`src/rtl/onehot_to_bin_stream.sv`:
```
// One-hot to binary encoder with a 2-entry output queue and error flagging (optional counter: ONEHOT_TO_BIN_ERR_CNT_EN).
// Latency: a word accepted at edge N appears at the head (valid_o=1) during cycle N+1; no input-to-output comb path.
// Backpressure: ready_o is registered (fill count < 2); while full, valid_i is ignored and the word must be held upstream.
module onehot_to_bin_stream #(
    parameter int ONEHOT_WIDTH = 8,
    parameter int BIN_WIDTH    = $clog2(ONEHOT_WIDTH),
    parameter int CNT_WIDTH    = 8
) (
    input  logic                    clk_i,
    input  logic                    rst_i,
    input  logic [ONEHOT_WIDTH-1:0] onehot_i,
    input  logic                    valid_i,
    output logic                    ready_o,
    output logic [BIN_WIDTH-1:0]    bin_o,
    output logic                    zero_o,
    output logic                    multi_o,
    output logic                    valid_o,
    input  logic                    ready_i,
    input  logic                    clr_i,
    output logic                    err_sticky_o,
    output logic [CNT_WIDTH-1:0]    err_cnt_o
);

    // One queue slot: encoded index plus the two error qualifiers.
    typedef struct packed {
        logic [BIN_WIDTH-1:0] bin;
        logic                 zero;
        logic                 multi;
    } entry_t;

    entry_t     enc;
    entry_t     head_q, head_d;
    entry_t     tail_q, tail_d;
    logic [1:0] cnt_q, cnt_d;
    logic       err_sticky_q, err_sticky_d;
    logic       push;
    logic       pop;
    logic       err_push;

    // Encode the incoming word: lowest set bit wins, zero and multi-hot flagged.
    always_comb begin
        enc       = '0;
        enc.zero  = (onehot_i == '0);
        // Clearing the lowest set bit leaves something only if two or more were set.
        enc.multi = ((onehot_i & (onehot_i - ONEHOT_WIDTH'(1))) != '0);
        for (int i = ONEHOT_WIDTH - 1; i >= 0; i--) begin
            if (onehot_i[i]) begin
                enc.bin = BIN_WIDTH'(i);
            end
        end
    end

    // Handshake qualifiers; ready/valid come straight from the fill count flop.
    always_comb begin
        ready_o  = (cnt_q < 2'd2);
        valid_o  = (cnt_q != 2'd0);
        push     = valid_i && ready_o;
        pop      = valid_o && ready_i;
        err_push = push && (enc.zero || enc.multi);
    end

    // Queue update: head slot always drives the outputs, tail slot backs it up.
    always_comb begin
        cnt_d  = cnt_q;
        head_d = head_q;
        tail_d = tail_q;
        case ({push, pop})
            2'b10: begin
                cnt_d = cnt_q + 2'd1;
                if (cnt_q == 2'd0) begin
                    head_d = enc;
                end else begin
                    tail_d = enc;
                end
            end
            2'b01: begin
                cnt_d = cnt_q - 2'd1;
                // Draining to empty leaves the old head in place, so outputs hold.
                if (cnt_q == 2'd2) begin
                    head_d = tail_q;
                end
            end
            2'b11: begin
                // Only reachable with one entry: the new word replaces the departing head.
                head_d = enc;
            end
            default: begin
            end
        endcase
    end

    // Sticky error: clear first so a simultaneous error push still sets it.
    always_comb begin
        err_sticky_d = err_sticky_q;
        if (clr_i) begin
            err_sticky_d = 1'b0;
        end
        if (err_push) begin
            err_sticky_d = 1'b1;
        end
    end

    // Queue and sticky-flag registers.
    always_ff @(posedge clk_i) begin
        if (rst_i) begin
            cnt_q        <= 2'd0;
            head_q       <= '0;
            tail_q       <= '0;
            err_sticky_q <= 1'b0;
        end else begin
            cnt_q        <= cnt_d;
            head_q       <= head_d;
            tail_q       <= tail_d;
            err_sticky_q <= err_sticky_d;
        end
    end

    assign bin_o        = head_q.bin;
    assign zero_o       = head_q.zero;
    assign multi_o      = head_q.multi;
    assign err_sticky_o = err_sticky_q;

`ifdef ONEHOT_TO_BIN_ERR_CNT_EN
    logic [CNT_WIDTH-1:0] err_cnt_q, err_cnt_d;

    // Saturating error count; a clear coinciding with an error push restarts at 1.
    always_comb begin
        err_cnt_d = err_cnt_q;
        if (clr_i) begin
            err_cnt_d = '0;
        end
        if (err_push) begin
            if (clr_i) begin
                err_cnt_d = CNT_WIDTH'(1);
            end else if (err_cnt_q != {CNT_WIDTH{1'b1}}) begin
                err_cnt_d = err_cnt_q + CNT_WIDTH'(1);
            end
        end
    end

    // Error counter register.
    always_ff @(posedge clk_i) begin
        if (rst_i) begin
            err_cnt_q <= '0;
        end else begin
            err_cnt_q <= err_cnt_d;
        end
    end

    assign err_cnt_o = err_cnt_q;
`else
    assign err_cnt_o = '0;
`endif

endmodule

```
`config.mk`:
```
export PLATFORM = ihp-sg13g2
export DESIGN_NAME = onehot_to_bin_stream
export DESIGN_NICKNAME = d
export VERILOG_FILES = /design/src/rtl/onehot_to_bin_stream.sv
export SDC_FILE = /design/constraint.sdc
export NUM_CORES = 1
export LEC_CHECK = 0
export ABC_AREA = 0
export BUFFER_PORTS_ARGS = -buffer_cell sg13g2_buf_2
export CAP_MARGIN = 0
export CORE_AREA = 20 20 83 86
export DETAILED_ROUTE_END_ITERATION = 16
export DIE_AREA = 0 0 103 106
export GPL_ROUTABILITY_DRIVEN = 0
export HOLD_SLACK_MARGIN = 0.1
export MAX_ROUTING_LAYER = Metal4
export PLACE_DENSITY = 0.75
export SKIP_CTS_REPAIR_TIMING = 1
export SYNTH_ARGS = -nofsm -noshare
export SYNTH_HDL_FRONTEND = slang
export SYNTH_SLANG_ARGS = --single-unit
```
`constraint.sdc`:
```
create_clock -name clk_i -period 0.9 [get_ports clk_i]
set_input_delay 0.18 -clock clk_i [delete_from_list [all_inputs] [get_ports clk_i]]
set_output_delay 0.18 -clock clk_i [all_outputs]
set_load 0.02 [all_outputs]
```
`ihp-sg13g2_excerpts/config.mk`:
```
# Excerpt of ihp-sg13g2/config.mk
# The design's config.mk overrides what is set with ?=.
export DONT_USE_CELLS += \
sg13g2_lgcp_1 \
sg13g2_sighold \
sg13g2_slgcp_1 \
sg13g2_dfrbp_2
export IO_PLACER_V ?= Metal2
export IO_PLACER_H ?= Metal3
export CORE_MARGIN ?= 17.5
export PLACE_DENSITY ?= 0.65
export MIN_ROUTING_LAYER    ?= Metal2
export MAX_ROUTING_LAYER    ?= Metal5
```
`ihp-sg13g2_excerpts/tech.lef`:
```
# Excerpt of ihp-sg13g2/lef/sg13g2_tech.lef
LAYER Metal2
  TYPE ROUTING ;
  DIRECTION VERTICAL ;
  PITCH 0.48 ;
  WIDTH 0.20 ;
END Metal2
LAYER Metal3
  TYPE ROUTING ;
  DIRECTION HORIZONTAL ;
  PITCH 0.42 ;
  WIDTH 0.20 ;
END Metal3
LAYER Metal4
  TYPE ROUTING ;
  DIRECTION VERTICAL ;
  PITCH 0.48 ;
  WIDTH 0.20 ;
END Metal4
LAYER Metal5
  TYPE ROUTING ;
  DIRECTION HORIZONTAL ;
  PITCH 0.42 ;
  WIDTH 0.20 ;
END Metal5
# Excerpt of ihp-sg13g2/lef/sg13g2_stdcell.lef
SITE CoreSite
  CLASS CORE ;
  SIZE 0.48 BY 3.78 ;
END CoreSite
```
`ihp-sg13g2_excerpts/setRC.tcl`:
```
# Excerpt of ihp-sg13g2/setRC.tcl
# kohm/um and pF/um, for estimates until the routed wires are extracted.
set_layer_rc -layer Metal2 -resistance 2.53519E-03 -capacitance 1.69121E-04
set_layer_rc -layer Metal3 -resistance 1.54329E-03 -capacitance 1.82832E-04
set_layer_rc -layer Metal4 -resistance 6.31424E-04 -capacitance 1.66454E-04
set_layer_rc -layer Metal5 -resistance 6.84051E-04 -capacitance 8.57431E-05
set_wire_rc -signal -resistance 2.07259E-03 -capacitance 1.73072E-04
set_wire_rc -clock -resistance 2.48603E-03 -capacitance 1.44812E-04
```
`ihp-sg13g2_excerpts/cells.lib`:
```
/* Parts of the Liberty data used for synthesis and timing (excerpt, values as in the source). It
   holds, for a selection of cell families, the type with the most total area after synthesis of the
   first run. Some cells of the worst setup path after layout of the first run are included. Delay
   tables are given for some arcs of that path, cut to the rows and columns near its slews and
   loads. Other cells, attributes and tables are omitted. */
/* ihp-sg13g2/lib/sg13g2_stdcell_typ_1p20V_25C.lib */
library (sg13g2_stdcell_typ_1p20V_25C) {
  delay_model : table_lookup;
  capacitive_load_unit (1,pf);
  leakage_power_unit : "1pW";
  time_unit : "1ns";
  voltage_unit : "1V";
  nom_temperature : 25;
  nom_voltage : 1.2;
  operating_conditions (sg13g2_stdcell_typ_1p20V_25C) {
    process : 1;
    temperature : 25;
    voltage : 1.2;
  }
  lu_table_template (TIMING_DELAY_7x7ds1) {
    variable_1 : input_net_transition;
    variable_2 : total_output_net_capacitance;
  }
  cell (sg13g2_a21oi_1) {
    area : 9.072;
    cell_leakage_power : 114.477;
    pin (Y) {
      direction : "output";
      function : "!((A1*A2)+B1)";
    }
    pin (A1) {
      direction : "input";
      capacitance : 0.00301392;
    }
    pin (A2) {
      direction : "input";
      capacitance : 0.00304949;
    }
    pin (B1) {
      direction : "input";
      capacitance : 0.00287829;
    }
  }
  cell (sg13g2_buf_1) {
    area : 7.2576;
    cell_leakage_power : 110.317;
    pin (X) {
      direction : "output";
      function : "A";
    }
    pin (A) {
      direction : "input";
      capacitance : 0.00226339;
    }
  }
  cell (sg13g2_buf_16) {
    area : 45.36;
    pin (X) {
      direction : "output";
      function : "A";
      timing () {
        related_pin : "A";
        timing_sense : positive_unate;
        timing_type : combinational;
        cell_fall (TIMING_DELAY_7x7ds1) {
          index_1 ("0.0186, 0.0966");
          index_2 ("0.001, 0.3744");
          values ( \
            "0.0631229, 0.12956", \
            "0.100157, 0.167888" \
          );
        }
      }
    }
    pin (A) {
      direction : "input";
      capacitance : 0.0170499;
    }
  }
  cell (sg13g2_dfrbpq_1) {
    area : 48.9888;
    cell_leakage_power : 510.516;
    pin (Q) {
      direction : "output";
      function : "IQ";
    }
    pin (CLK) {
      direction : "input";
      capacitance : 0.00276968;
    }
    pin (D) {
      direction : "input";
      capacitance : 0.00141962;
    }
    pin (RESET_B) {
      direction : "input";
      capacitance : 0.00508666;
    }
    ff (IQ,IQN) {
      clear : "RESET_B'";
      clocked_on : "CLK";
      next_state : "D";
    }
  }
  cell (sg13g2_nor4_2) {
    area : 21.7728;
    cell_leakage_power : 199.535;
    pin (Y) {
      direction : "output";
      function : "!(A+B+C+D)";
      timing () {
        related_pin : "B";
        timing_sense : negative_unate;
        timing_type : combinational;
        cell_fall (TIMING_DELAY_7x7ds1) {
          index_1 ("0.0186, 0.0966, 0.174, 0.3294");
          index_2 ("0.001, 0.0468, 0.078");
          values ( \
            "0.028477, 0.0832335, 0.11843", \
            "0.0602531, 0.130685, 0.167733", \
            "0.0791979, 0.167678, 0.210402", \
            "0.105038, 0.224296, 0.277721" \
          );
        }
      }
      timing () {
        related_pin : "D";
        timing_sense : negative_unate;
        timing_type : combinational;
        cell_rise (TIMING_DELAY_7x7ds1) {
          index_1 ("0.0186, 0.0966");
          index_2 ("0.001, 0.0468");
          values ( \
            "0.0622659, 0.339914", \
            "0.0865372, 0.365531" \
          );
        }
      }
    }
    pin (A) {
      direction : "input";
      capacitance : 0.00575888;
    }
    pin (B) {
      direction : "input";
      capacitance : 0.00571716;
    }
    pin (C) {
      direction : "input";
      capacitance : 0.00567206;
    }
    pin (D) {
      direction : "input";
      capacitance : 0.00553397;
    }
  }
  cell (sg13g2_or4_1) {
    area : 14.5152;
    pin (X) {
      direction : "output";
      function : "(A+B+C+D)";
      timing () {
        related_pin : "A";
        timing_sense : positive_unate;
        timing_type : combinational;
        cell_fall (TIMING_DELAY_7x7ds1) {
          index_1 ("0.0186, 0.0966, 0.174");
          index_2 ("0.0234, 0.039, 0.0648");
          values ( \
            "0.273292, 0.314355, 0.376627", \
            "0.299456, 0.341238, 0.403", \
            "0.318971, 0.360401, 0.422785" \
          );
        }
      }
    }
    pin (A) {
      direction : "input";
      capacitance : 0.00258785;
    }
    pin (B) {
      direction : "input";
      capacitance : 0.00249715;
    }
    pin (C) {
      direction : "input";
      capacitance : 0.00246439;
    }
    pin (D) {
      direction : "input";
      capacitance : 0.00238229;
    }
  }
}
```
* Cells and area after synthesis of the first run, for the excerpt's cell types *
cells by type
  library cell                   count  area (um^2)
  dfrbpq_1                       13     636.9
  nor4_2                         6      130.6
  a21oi_1                        12     108.9
  buf_1                          9      65.3
  or4_1                          1      14.5
  types not in the excerpt (22)  68     638.6
  total                          109    1,594.8

* Worst setup path after layout of the first run, arc by arc *
Loads are pin plus wire capacitance. Wire resistance can move a delay away from a plain table lookup.

start of the path
  path kind = in2reg
  input arrival = 0.1800 ns

arc by arc
  library cell  timing arc  transitions   wire delay to the input (ns)  slew at the input (ns)  load (pF)  cell delay (ns)  arrival at the output (ns)
  buf_16        A -> X      fall -> fall  0.0003                        0.0005                  0.0068     0.0556           0.2358
  or4_1         A -> X      fall -> fall  0.0000                        0.0167                  0.0317     0.2942           0.5301
  nor4_2        C -> Y      fall -> rise  0.0002                        0.1280                  0.0088     0.1694           0.6998
  nor4_2        B -> Y      rise -> fall  0.0001                        0.1405                  0.0164     0.0981           0.7979
  nor4_2        D -> Y      fall -> rise  0.0001                        0.0678                  0.0102     0.1335           0.9316
  nor4_2        B -> Y      rise -> fall  0.0001                        0.1458                  0.0035     0.0767           1.0084

at the end point
  arrival time = 1.0084 ns
  required time = 0.9562 ns
  path slack = -0.0522 ns

==> metrics.csv, run 1 <==
metric,value,unit
status,finished with violations,
violations,setup timing,
fillers,214,
fin_crit_sh,1.06,
cts_root_buf,buf_2,
n_tap_cell,0,
viasPerCell,4.97,
grt_pass1_wl,5.25,mm
track_usage,0.0612,
cp-end-kind,flip-flop,
cellInternalPower,0.980,mW
seq_area_frac_synth,0.399,
std_cell_rows,16,
drtAntennaViolNets,0,
syn_avg_cell_area,14.6,um2
drt-total-wl,3.41,mm
synthToLayoutAreaGrowth,36.3,%
ios,29,
synth_seq_cells,13,
p_clk_frac,0.154,
place_hpwl,2.76,mm
ys_top_cells_by_area,"dfrbpq_1 40%, nor4_2 8.2%, a21oi_1 6.8%",
fin_nets,184,
synth_comb_area_leader,simple AND/OR/NAND/NOR gates,
numPortBuffers,20,
ys.flop_type,dfrbpq_1,
htreeDepth,1,
cts_buffer_depth,2,
setup_viol,7,
die_w,103,um
tightest_slew,0.197,ns
fin_worst_skew,0.0105,ns
synth_cells,109,
drv_cap,0,
hp-class,in2reg,
hold_viol,0,
p_sw_frac,0.208,
synthMuxAreaShare,0.0341,
synth_compound_area_frac,0.117,
fin_crit,0.952,ns
p_seq_frac,0.660,
synth_warnings,1,
cts_buffers,3,
grt_overflow,0,
slew_viol_final,0,
layout_setup_ws,-0.0522,ns
antenna_found_initial,0,
start_util,0.423,
cp_max_fo,6,
grt_max_degree,8,
clkSinkCount,13,
grt_setup_unrepaired,true,
irDropWorstVdd,6.19,mV
multi_input_area,871,um2
synthesis.area,1590,um2
p_total,1.24,mW
ys_types,27,
fp.dieArea,10900,um2
cp.required,0.96,ns
drt_iter0_markers,47,
yosys.area_share.simple,0.362,
clk_latency,0.18,ns
cp.arrival,1.01,ns
seq_area,639,um2
switchingPower,0.257,mW
fanout_violations,0,
yosys-top-cells-count,"13 x dfrbpq_1, 13 x nor2_1, 12 x a21oi_1",
drive_gt1_frac,0.276,
leakage,109,nW
power_density,569,nW/um2
tritoncts,done,
max_slew_margin,0.922,
path_clk_slew,0.07,ns
path_class,in2reg,
die_y,106,um
wire_per_inst,20.1,um
dr.pass1.iters,4,
grt_pass1_vias,879,
n_antenna_cell,0,
synth_top_area_cell,dfrbpq_1,
cp-start-kind,input port,
max_freq,1050,MHz
pwr-share-comb,0.186,
pre_cts_slack,-0.222,ns
drc,0,
fp.coreArea,3770,um2
synth_top_area_frac,0.399,
synth_xor_area_frac,0,
vias,845,
fin_tns_setup,-0.125,ns
-- placed cells by master (no fill, tap or decap), drive strengths merged, types with 3 or more instances in the layout --
master  instances
buf            53
nor2           13
tiehi          13
dfrbpq         13
a21oi          12
tielo           8
nor2b           8
nor3            8
nor4            7
o21ai           6
nand2           6
inv             5
or2             4
mux2            3
nand2b          3
-- metal layers --
metal / track usage / wire [um] / vias to the layer above
Metal1: - / - / 478
Metal2: 0.121 / 2130 / 363
Metal3: 0.0619 / 1270 / 4
Metal4: 0 / 15 / 0
Metal5: - / 0 / -
-- stage by stage --
step	hold slack, ns	cell area, um2	utilization	cells
2_1_floorplan	0.238	1730	-	128
3_3_place_gp	0.296	2020	0.535	164
3_5_place_dp	0.298	2020	0.535	164
4_1_cts	0.177	2050	0.544	168
5_1_grt	0.177	2170	0.576	170
6_report	0.188	2170	0.576	170
-- worst max-delay path, cell delays in order --
cell and delay [ns]:
buf_16 0.06, or4_1 0.29, nor4_2 0.17, nor4_2 0.10, nor4_2 0.13, nor4_2 0.08
-- kinds of logic (layout without fill, tap and decap cells) --
family,after synthesis,after routing
multiplexers,3,3
flip-flops,13,13
buffers and inverters,16,58
AND/OR/NAND/NOR,55,55
AO/OA/AOI/OAI,20,20
other,2,21
-- worst paths after layout --
check                from            to  slack (ns)  cells past startpoint
max reg2reg      cnt_q[1]      bin_o[1]       -0.03                      5
max           onehot_i[2]       multi_o       -0.05                      6
min reg2reg  err_sticky_o  err_sticky_o        0.32                      2
min                 rst_i      bin_o[1]        0.19                      2
-- power groups by stage --
stage | registers, mW | logic (mW) | clock network (mW)
floorplan | 0.844 | 0.114 | 0
global placement | 0.833 | 0.200 | 0
detailed placement | 0.834 | 0.205 | 0
CTS | 0.816 | 0.206 | 0.195
global route | 0.817 | 0.251 | 0.215
finish | 0.816 | 0.230 | 0.191
-- layout make-up --
| cell class | count | area share |
|---|---|---|
| clock buffers | 3 | 0.0125 |
| tie cells | 21 | 0.0701 |
| clock inverters | 1 | 0.00250 |
| multi-input cells | 78 | 0.401 |
| inverters | 4 | 0.0100 |
| repair buffers | 50 | 0.210 |
| flip-flops and latches | 13 | 0.294 |
-- sequential cells by signal (all words and copies together) (netlist names) --
signal / flops
tail_q: 5
bin_o: 3
cnt_q: 2
err_sticky_o: 1
multi_o: 1
zero_o: 1
Power figures use the tool's default switching activity.
==> run 2, diff against run 1 <==
==> constraint.sdc (replaced) <==
create_clock -name clk_i -period 0.9 [get_ports clk_i]
set_input_delay 0.135 -clock clk_i [delete_from_list [all_inputs] [get_ports clk_i]]
set_output_delay 0.135 -clock clk_i [all_outputs]
set_load 0.02 [all_outputs]
==> run 2 against run 1 <==
Net effect:
- the run still ends with setup timing unresolved
- sequential power hardly changed
- non-clock buffer count unchanged
- flip-flop and latch count stayed put
- critical path type unchanged
- critical endpoint unchanged
==> metrics.csv, run 2 (same netlist as run 1, synthesis figures left out) <==
metric,value,unit
dr.pass1.iters,4,
grt_pass1_wl,5.30,mm
synthToLayoutAreaGrowth,33.7,%
fin_crit,0.922,ns
die_y,106,um
tightest_slew,0.229,ns
setup_viol,1,
hold_slack,0.148,ns
fillers,209,
pre_cts_slack,-0.209,ns
fp.dieArea,10900,um2
wire_per_inst,19.6,um
clk_latency,0.17,ns
fp.coreArea,3770,um2
p_sw_frac,0.203,
n_antenna_cell,0,
drive_gt1_frac,0.288,
antenna_found_initial,0,
clkSinkCount,13,
slew_viol_final,0,
cp-start-kind,input port,
grt_setup_unrepaired,true,
drc,0,
mostFrequentLayoutCells,"29 x buf_2, 23 x buf_1, 13 x nor2_1, 13 x tiehi, 11 x dfrbpq_1",
pwr-share-comb,0.180,
numPortBuffers,20,
viasPerCell,5.19,
htreeDepth,1,
die_w,103,um
final_common_cell,buf_2,
vias,882,
p_clk_frac,0.150,
cts_root_buf,buf_2,
path_clk_slew,0.08,ns
min_from,rst_i,
track_usage,0.0617,
power_density,573,nW/um2
fin_nets,184,
place_hpwl,2.82,mm
violations,setup timing,
leakage,114,nW
grt_max_degree,9,
hold_viol,0,
placed_area,2000,um2
finalInstanceArea,2130,um2
cts_buffers,3,
irDropWorstVdd,2.68,mV
std_cell_rows,16,
layout_setup_ws,-0.0221,ns
cellInternalPower,0.974,mW
cp.arrival,0.95,ns
drt-total-wl,3.33,mm
drv_cap,0,
seq_area,640,um2
cp-end-kind,flip-flop,
start_util,0.423,
multi_input_area,858,um2
status,finished with violations,
hp-class,in2reg,
p_total,1.22,mW
grt_pass1_vias,890,
ios,29,
fin_crit_sh,1.02,
r2r_start,cnt_q[0],
fin_tns_setup,-0.0221,ns
startpoint,onehot_i[1],
cts_buffer_depth,2,
largest_reg_flops,5,
drtAntennaViolNets,0,
p_seq_frac,0.670,
cp.required,0.93,ns
tritoncts,done,
fanout_violations,0,
cp_max_fo,4,
n_tap_cell,0,
fin_worst_skew,0.00737,ns
path_class,in2reg,
max_freq,1080,MHz
drt_iter0_markers,81,
switchingPower,0.247,mW
largest-register,tail_q,
grt_overflow,0,
max_slew_margin,0.909,
-- run 2: changes by cell type in the layout (fill, tap and decap cells not counted), moves of 2 or more --
| cell | previous run | this run |
|---|---|---|
| buf_1 | 26 | 23 |
| buf_2 | 25 | 29 |
| nor3_2 | 4 | 2 |
| nor3_1 | 4 | 6 |
-- run 2: cell type report --
cell class	count	share of cell area
flip-flops and latches	13	0.300
inverters	4	0.0102
clock inverters	1	0.00255
clock buffers	3	0.0128
multi-input cells	78	0.403
tie cells	21	0.0715
repair buffers	50	0.200
-- run 2: routing by layer --
metal	wire, um	global-route usage
Metal5	0	-
Metal4	78	0
Metal3	1310	0.0612
Metal2	1940	0.124
-- run 2: stage by stage --
step,util,std cells
after CTS,0.538,165
after global routing,0.565,170
final,0.565,170
after global placement,0.529,161
after floorplan,-,128
after detailed placement,0.529,161
-- run 2: final timing paths --
check,slack [ns],end,cells after the start
max reg2reg,0.01,zero_o,5
min reg2reg,0.32,err_sticky_o,2
max,-0.02,multi_o,7
min,0.15,cnt_q[0],2
-- run 2: critical path, stage by stage --
cell    delay [ns]
buf_2         0.06
or4_1         0.11
buf_1         0.11
nor4_2        0.05
nor4_2        0.24
nor4_2        0.09
nor4_2        0.15
-- run 2: power groups by stage --
| stage | Clock (mW) | Sequential [mW] | Combinational (mW) |
|---|---|---|---|
| CTS | 0.195 | 0.817 | 0.203 |
| detailed placement | 0 | 0.834 | 0.202 |
| finish | 0.184 | 0.819 | 0.220 |
| floorplan | 0 | 0.844 | 0.114 |
| global placement | 0 | 0.832 | 0.196 |
| global route | 0.209 | 0.818 | 0.243 |
==> run 3, diff against run 2 <==
- clock period: 0.9 -> 0.8 ns (I/O delays scaled with it)
==> run 3 against run 2 <==
Net effect:
- the run still ends with setup timing unresolved
- register-to-register slack lost 0.13 ns
- sequential share of layout area shrank 1.1 points
- cell count grew 1.2%
- core utilization grew 2.1 points
- largest cell class unchanged
- largest power group unchanged
==> metrics.csv, run 3 (same netlist as run 1, synthesis figures left out) <==
metric,value,unit
status,finished with violations,
violations,setup timing,
cts_root_buf,buf_2,
fp.coreArea,3770,um2
cp_max_fo,3,
track_usage,0.0635,
synthToLayoutAreaGrowth,38.7,%
setup_viol,12,
fin_nets,186,
final_core_util,0.586,
clkSinkCount,13,
ios,29,
htreeDepth,1,
vias,913,
largest_reg_flops,5,
cts_buffer_depth,2,
fanout_violations,0,
fp.dieArea,10900,um2
drt-total-wl,3.56,mm
cp.arrival,0.98,ns
path_clk_slew,0.08,ns
cp.required,0.86,ns
largest-register,tail_q,
cp_top_family,simple AND/OR/NAND/NOR gates,
max_slew_margin,0.910,
drv_cap,0,
grt_setup_unrepaired,true,
fin_crit_sh,1.16,
tritoncts,done,
grt_pass1_vias,922,
grt_pass1_wl,5.42,mm
die_y,106,um
power_density,632,nW/um2
max_stage_delay,0.24,ns
n_antenna_cell,0,
cts_buffers,3,
final_common_cell,buf_2,
tightest_slew,0.226,ns
multi_input_area,885,um2
fin_tns_setup,-1.10,ns
dr.pass1.iters,4,
clk_latency,0.17,ns
drtAntennaViolNets,0,
antenna_found_initial,0,
crit_chain,"buf_2, or4_1, buf_1, nor4_2, nor4_2, nor4_2, nor4_2",
leakage,111,nW
std_cell_rows,16,
start_util,0.423,
drive_gt1_frac,0.331,
fin_crit,0.927,ns
cp-end-kind,flip-flop,
critPathSlowestCell,or4_1,
drt_iter0_markers,47,
die_w,103,um
hp-class,in2reg,
mostFrequentLayoutCells,"28 x buf_2, 23 x buf_1, 13 x tiehi",
wl_metal4,112,um
cp-start-kind,input port,
worst-path-buf-inv,2,
placed_area,2050,um2
path_class,in2reg,
numPortBuffers,20,
wire_per_inst,20.7,um
n_tap_cell,0,
grt_max_degree,9,
drc,0,
slew_viol_final,0,
fillers,202,
max_freq,1080,MHz
finalInstanceArea,2210,um2
hold_viol,0,
layout_setup_ws,-0.127,ns
crit_path_frequent_cell,nor4_2,
fin_worst_skew,0.00795,ns
seq_area,640,um2
drt-metal2-wl,2.02,mm
metal3_length,1.43,mm
viasPerCell,5.31,
grt_overflow,0,
irDropWorstVdd,5.54,mV
place_hpwl,2.90,mm
## run 3: changes by cell type in the layout (fill, tap and decap cells not counted), sizes merged
cell,delta
buf,+2
## run 3: path summary, 6_finish.rpt
check,cells after the start,slack (ns),to,from
worst min-delay path,2,0.12,tail_q[1],rst_i
worst min register to register,2,0.31,err_sticky_o,err_sticky_o
worst max-delay path,7,-0.13,multi_o,onehot_i[1]
worst max register to register,6,-0.12,tail_q[1],cnt_q[1]
## run 3: area by class of cell
type | instances | area share
clock buffer | 3 | 0.0123
clock inverter | 1 | 0.00246
inverter | 4 | 0.00984
multi-input combinational | 78 | 0.400
sequential | 13 | 0.290
tie | 21 | 0.0689
timing repair buffer | 52 | 0.217
## run 3: power by group
group          switching (mW)  internal, mW
registers              0.0115         0.910
clock network           0.131        0.0792
logic                   0.147         0.120
## run 3: per-layer routing
| layer | part of all wire | up-vias | track usage |
|---|---|---|---|
| Metal2 | 0.57 | 400 | 0.127 |
| Metal4 | 0.031 | 0 | 0 |
| Metal1 | - | 484 | - |
| Metal3 | 0.40 | 29 | 0.0632 |
| Metal5 | 0 | - | - |
## run 3: metrics by stage
step | hold WS (ns) | instances | setup WS [ns] | total power [mW]
after floorplan | 0.178 | 128 | -0.106 | 1.08
after global placement | 0.290 | 165 | -0.206 | 1.17
after detailed placement | 0.297 | 165 | -0.287 | 1.18
after CTS | 0.119 | 169 | -0.143 | 1.38
after global routing | 0.115 | 172 | -0.173 | 1.45
final | 0.123 | 172 | -0.127 | 1.40
